File: config.mk
export PLATFORM = ihp-sg13g2
export DESIGN_NAME = irq_pending_ctrl
export DESIGN_NICKNAME = d
export VERILOG_FILES = /design/src/rtl/irq_pkg.sv /design/src/rtl/prio_enc8_v.sv /design/src/rtl/irq_pending_ctrl.sv
export SDC_FILE = /design/constraint.sdc
export NUM_CORES = 1
export LEC_CHECK = 0
export BUFFER_PORTS_ARGS = -buffer_cell sg13g2_buf_4
export CORE_MARGIN = 20
export CORE_UTILIZATION = 48
export DETAILED_ROUTE_END_ITERATION = 12
export PLACE_DENSITY = 0.8
export REMOVE_ABC_BUFFERS = 1
export SYNTH_ARGS = -nofsm -noshare
export SYNTH_HDL_FRONTEND = slang
export SYNTH_HIERARCHICAL = 1
export SYNTH_SLANG_ARGS = --single-unit
File: constraint.sdc
create_clock -name clk -period 2.4 [get_ports clk]
set_input_delay 0.24 -clock clk [delete_from_list [all_inputs] [get_ports clk]]
set_output_delay 0.24 -clock clk [all_outputs]
set_load 0.05 [all_outputs]
File: src/rtl/irq_pkg.sv
// Shared types and sizes for the interrupt pending front end.
package irq_pkg;
    localparam int NREQ   = 8;
    localparam int CODE_W = 3;

    typedef enum logic {
        IDLE  = 1'b0,
        GRANT = 1'b1
    } state_t;
endpackage

File: src/rtl/prio_enc8_v.sv
// 8-to-3 priority encoder: highest set bit wins, o = 0 when nothing is set.
module prio_enc8_v (
    input  logic [7:0] d,
    output logic [2:0] o,
    output logic       v
);
    always_comb begin
        o = '0;
        for (int i = 0; i < 8; i++) begin
            if (d[i]) o = 3'(i);
        end
    end

    assign v = |d;
endmodule

File: src/rtl/irq_pending_ctrl.sv
// Pending-request capture, mask and valid/ack grant of the highest eligible index.
//   state | meaning
//   IDLE  | valid=0, grant the highest eligible pending bit when one exists
//   GRANT | valid=1, code frozen until ack clears pending[code]
module irq_pending_ctrl
    import irq_pkg::*;
#(
    parameter bit EDGE = 1'b1
) (
    input  logic              clk,
    input  logic              rst,
    input  logic [NREQ-1:0]   req,
    input  logic [NREQ-1:0]   mask,
    input  logic              ack,
    output logic [CODE_W-1:0] code,
    output logic              valid,
    output logic [NREQ-1:0]   pending,
    output logic              overrun
);
    state_t              state;
    logic [NREQ-1:0]     req_q;
    logic [NREQ-1:0]     set;
    logic [NREQ-1:0]     clr;
    logic [NREQ-1:0]     eligible;
    logic [CODE_W-1:0]   grant_idx;
    logic                grant_v;

    assign set      = EDGE ? (req & ~req_q) : req;
    assign clr      = (state == GRANT && ack) ? (NREQ'(1) << code) : '0;
    assign eligible = pending & ~mask;

    prio_enc8_v u_enc (
        .d (eligible),
        .o (grant_idx),
        .v (grant_v)
    );

    always_ff @(posedge clk) begin
        if (rst) begin
            req_q   <= '0;
            pending <= '0;
            overrun <= 1'b0;
            code    <= '0;
            valid   <= 1'b0;
            state   <= IDLE;
        end else begin
            req_q   <= req;
            // set is OR'ed last so a same-edge set survives the ack clear
            pending <= (pending & ~clr) | set;
            overrun <= |(set & pending & ~clr);
            case (state)
                IDLE: begin
                    if (grant_v) begin
                        code  <= grant_idx;
                        valid <= 1'b1;
                        state <= GRANT;
                    end
                end
                GRANT: begin
                    if (ack) begin
                        valid <= 1'b0;
                        state <= IDLE;
                    end
                end
                default: begin
                    valid <= 1'b0;
                    state <= IDLE;
                end
            endcase
        end
    end
endmodule
==> results.json <==
{
  "yosysSeqAreaShare_pct": 55.6,
  "finalMaxSlewViolations": 0,
  "firstDrtPassIters": 4,
  "initial_utilization_pct": 50.6,
  "cts_setup_buffers": 0,
  "antenna_found_initial": 0,
  "netlist_instances": 118,
  "drive_above_1_share_pct": 22.5,
  "final_common_cell": "buf_4",
  "n_antenna_cell": 0,
  "netlist_area_sq_um": 1940,
  "clk_latency_ns": 0.19,
  "cts_resized": 0,
  "hp-class": "in2reg",
  "num-fill-cells": 194,
  "htree_levels": 2,
  "multiInputGateArea_sq_um": 784,
  "n_tap_cell": 0,
  "rows": 16,
  "critPathKind": "reg2reg",
  "path_max_fanout": 4,
  "seqCellArea_sq_um": 1080,
  "grt.overflow.total": 0,
  "synth-seq-cells": 22,
  "worst_slew_pin_slew_ns": 0.153,
  "critPathRequiredTime_ns": 2.47,
  "cts_hold_buf": 0,
  "period_share_pct": 45.7,
  "status": "completed",
  "maxSlewHeadroom_pct": 93.9,
  "clock.fmax_mhz": 912,
  "area_growth_syn_to_layout_pct": 34.4,
  "grt_pass1_vias": 884,
  "final_cell_mix": "buf_4, dfrbpq_1, tiehi, nor2b_1, inv_1",
  "skew_ns": 0.00292,
  "rsz0062_at_grt": "no",
  "drc": 0,
  "slowest_delay_ns": 0.22,
  "fin_util_pct": 67.9,
  "cp-start-kind": "flop",
  "crit_arrival_ns": 1.16,
  "clockRootBuffer": "buf_2",
  "path_cells": "nor2b_1, or4_1, nand2b_1, nor2b_1, nand2_1, a21oi_1",
  "cts_sinks": 22,
  "cap_violations": 0,
  "synth_top_area_share_pct": 55.6,
  "peakVddDrop_uv": 2770,
  "syn_area_per_cell_sq_um": 16.4,
  "routedWlPerCell_um": 20.5,
  "powerDensity_nw_per_um2": 305,
  "leakagePower_nw": 90.9,
  "dp_hpwl_mm": 3.11,
  "gp_congestion": 0.495,
  "hold_viol_final": 0,
  "synth_area_leaders": "dfrbpq_1, nor2b_1, nand4_1",
  "ant_nets": 0,
  "worstSetupEndpointType": "flop",
  "cts_tree": "built",
  "io_buffers": 31,
  "core_sq_um": 3830,
  "cp_common_cell": "nor2b_1",
  "clk_pin_slew_worst_paths_ns": 0.06,
  "finalWirelength_mm": 3.65,
  "setup_tns_ns": 0,
  "cp_slowest_cell": "dfrbpq_1",
  "pin_count": 32,
  "drv_fanout": 0,
  "min_period_ns": 1.10,
  "dieArea_sq_um": 10700,
  "cts_max_path_buffers": 2,
  "via_per_inst": 5.02,
  "cts_inserted_buffers": 5,
  "track_usage_pct": 5.08,
  "vias": 893,
  "synth_largest_area_cell": "dfrbpq_1",
  "crit_buf_inv": 0,
  "drt_iter0_drc": 42,
  "synth_warnings": 4,
  "nNetsFinal": 197,
  "setup_viol": 0,
  "grt_pass1_wl_mm": 5.73,
  "grt_max_degree": 9,
  "path_delay_family": "simple AND/OR/NAND/NOR gates",
  "die_w_um": 104,
  "die_h_um": 104,
  "yosysUniqueCellTypes": 24
}
Yosys cell counts:
library cell,instances
nor3_1,1
or2_1,1
and4_1,2
nand3b_1,1
buf_1,2
nand2b_1,4
or3_1,1
or2_2,1
nand2b_2,1
o21ai_1,1
a22oi_1,8
nor2_1,11
tiehi,1
nand3_1,1
and3_2,1
nor2b_1,19
nand2_1,11
inv_1,10
or4_1,1
dfrbpq_1,22
nor4_1,1
or3_2,1
a21oi_1,8
nand4_1,8
path summary, 6_finish.rpt:
path,from,to,slack (ns),cells after the start
worst max-delay path,pending[7]$_SDFF_PP0_,code[0]$_SDFFE_PP0P_,1.30,6
worst min-delay path,rst,valid$_SDFFE_PP0P_,0.18,2
worst max register to register,pending[7]$_SDFF_PP0_,code[0]$_SDFFE_PP0P_,1.30,6
worst min register to register,valid$_SDFFE_PP0P_,valid$_SDFFE_PP0P_,0.32,2
state kept, by name, summed over array words and instances (netlist names):
signal	flops
state	1
req_q	8
pending	8
valid	1
code	3
overrun	1
cell families (layout without fill, tap and decap cells):
family / Yosys count / in the layout / synth area share (%)
simple gates: 66 / 66 / 31.7
buf+inv: 12 / 51 / 3.56
flops: 22 / 22 / 55.6
compound gates: 17 / 17 / 8.69
other cells: 1 / 22 / 0.375
stage by stage:
step                cells  hold slack, ns  setup WS [ns]  area [sq um]  power, mW
finish                178           0.179           1.30          2600      0.793
floorplan             137           0.293           1.29          2080      0.628
CTS                   178           0.168           1.30          2600      0.802
detailed placement    171           0.308           1.28          2550      0.687
global placement      171           0.307           1.30          2550      0.684
global route          178           0.152           1.18          2600      0.826
per-layer routing:
| layer | vias up | part of all wire, % | wire [um] | global-route usage, % |
|---|---|---|---|---|
| Metal4 | 0 | 3.1 | 114 | 0 |
| Metal5 | - | 0 | 0 | 0 |
| Metal3 | 21 | 40 | 1460 | 7.16 |
| Metal1 | 516 | - | - | - |
| Metal2 | 356 | 57 | 2070 | 14.1 |
where the power goes:
group | switching [mW] | total [mW] | internal, mW
Sequential | 0.0146 | 0.540 | 0.525
Clock | 0.0720 | 0.116 | 0.0441
Combinational | 0.0746 | 0.138 | 0.0632
Total | 0.161 | 0.793 | 0.632
cell type report:
cell class	instances	area share (%)
inverter	10	2.09
clock buffer	5	1.74
clock inverter	2	0.418
multi-input combinational	83	30.1
sequential	22	41.4
timing repair buffer	34	18.1
tie	22	6.13
Power figures use the tool's default switching activity.
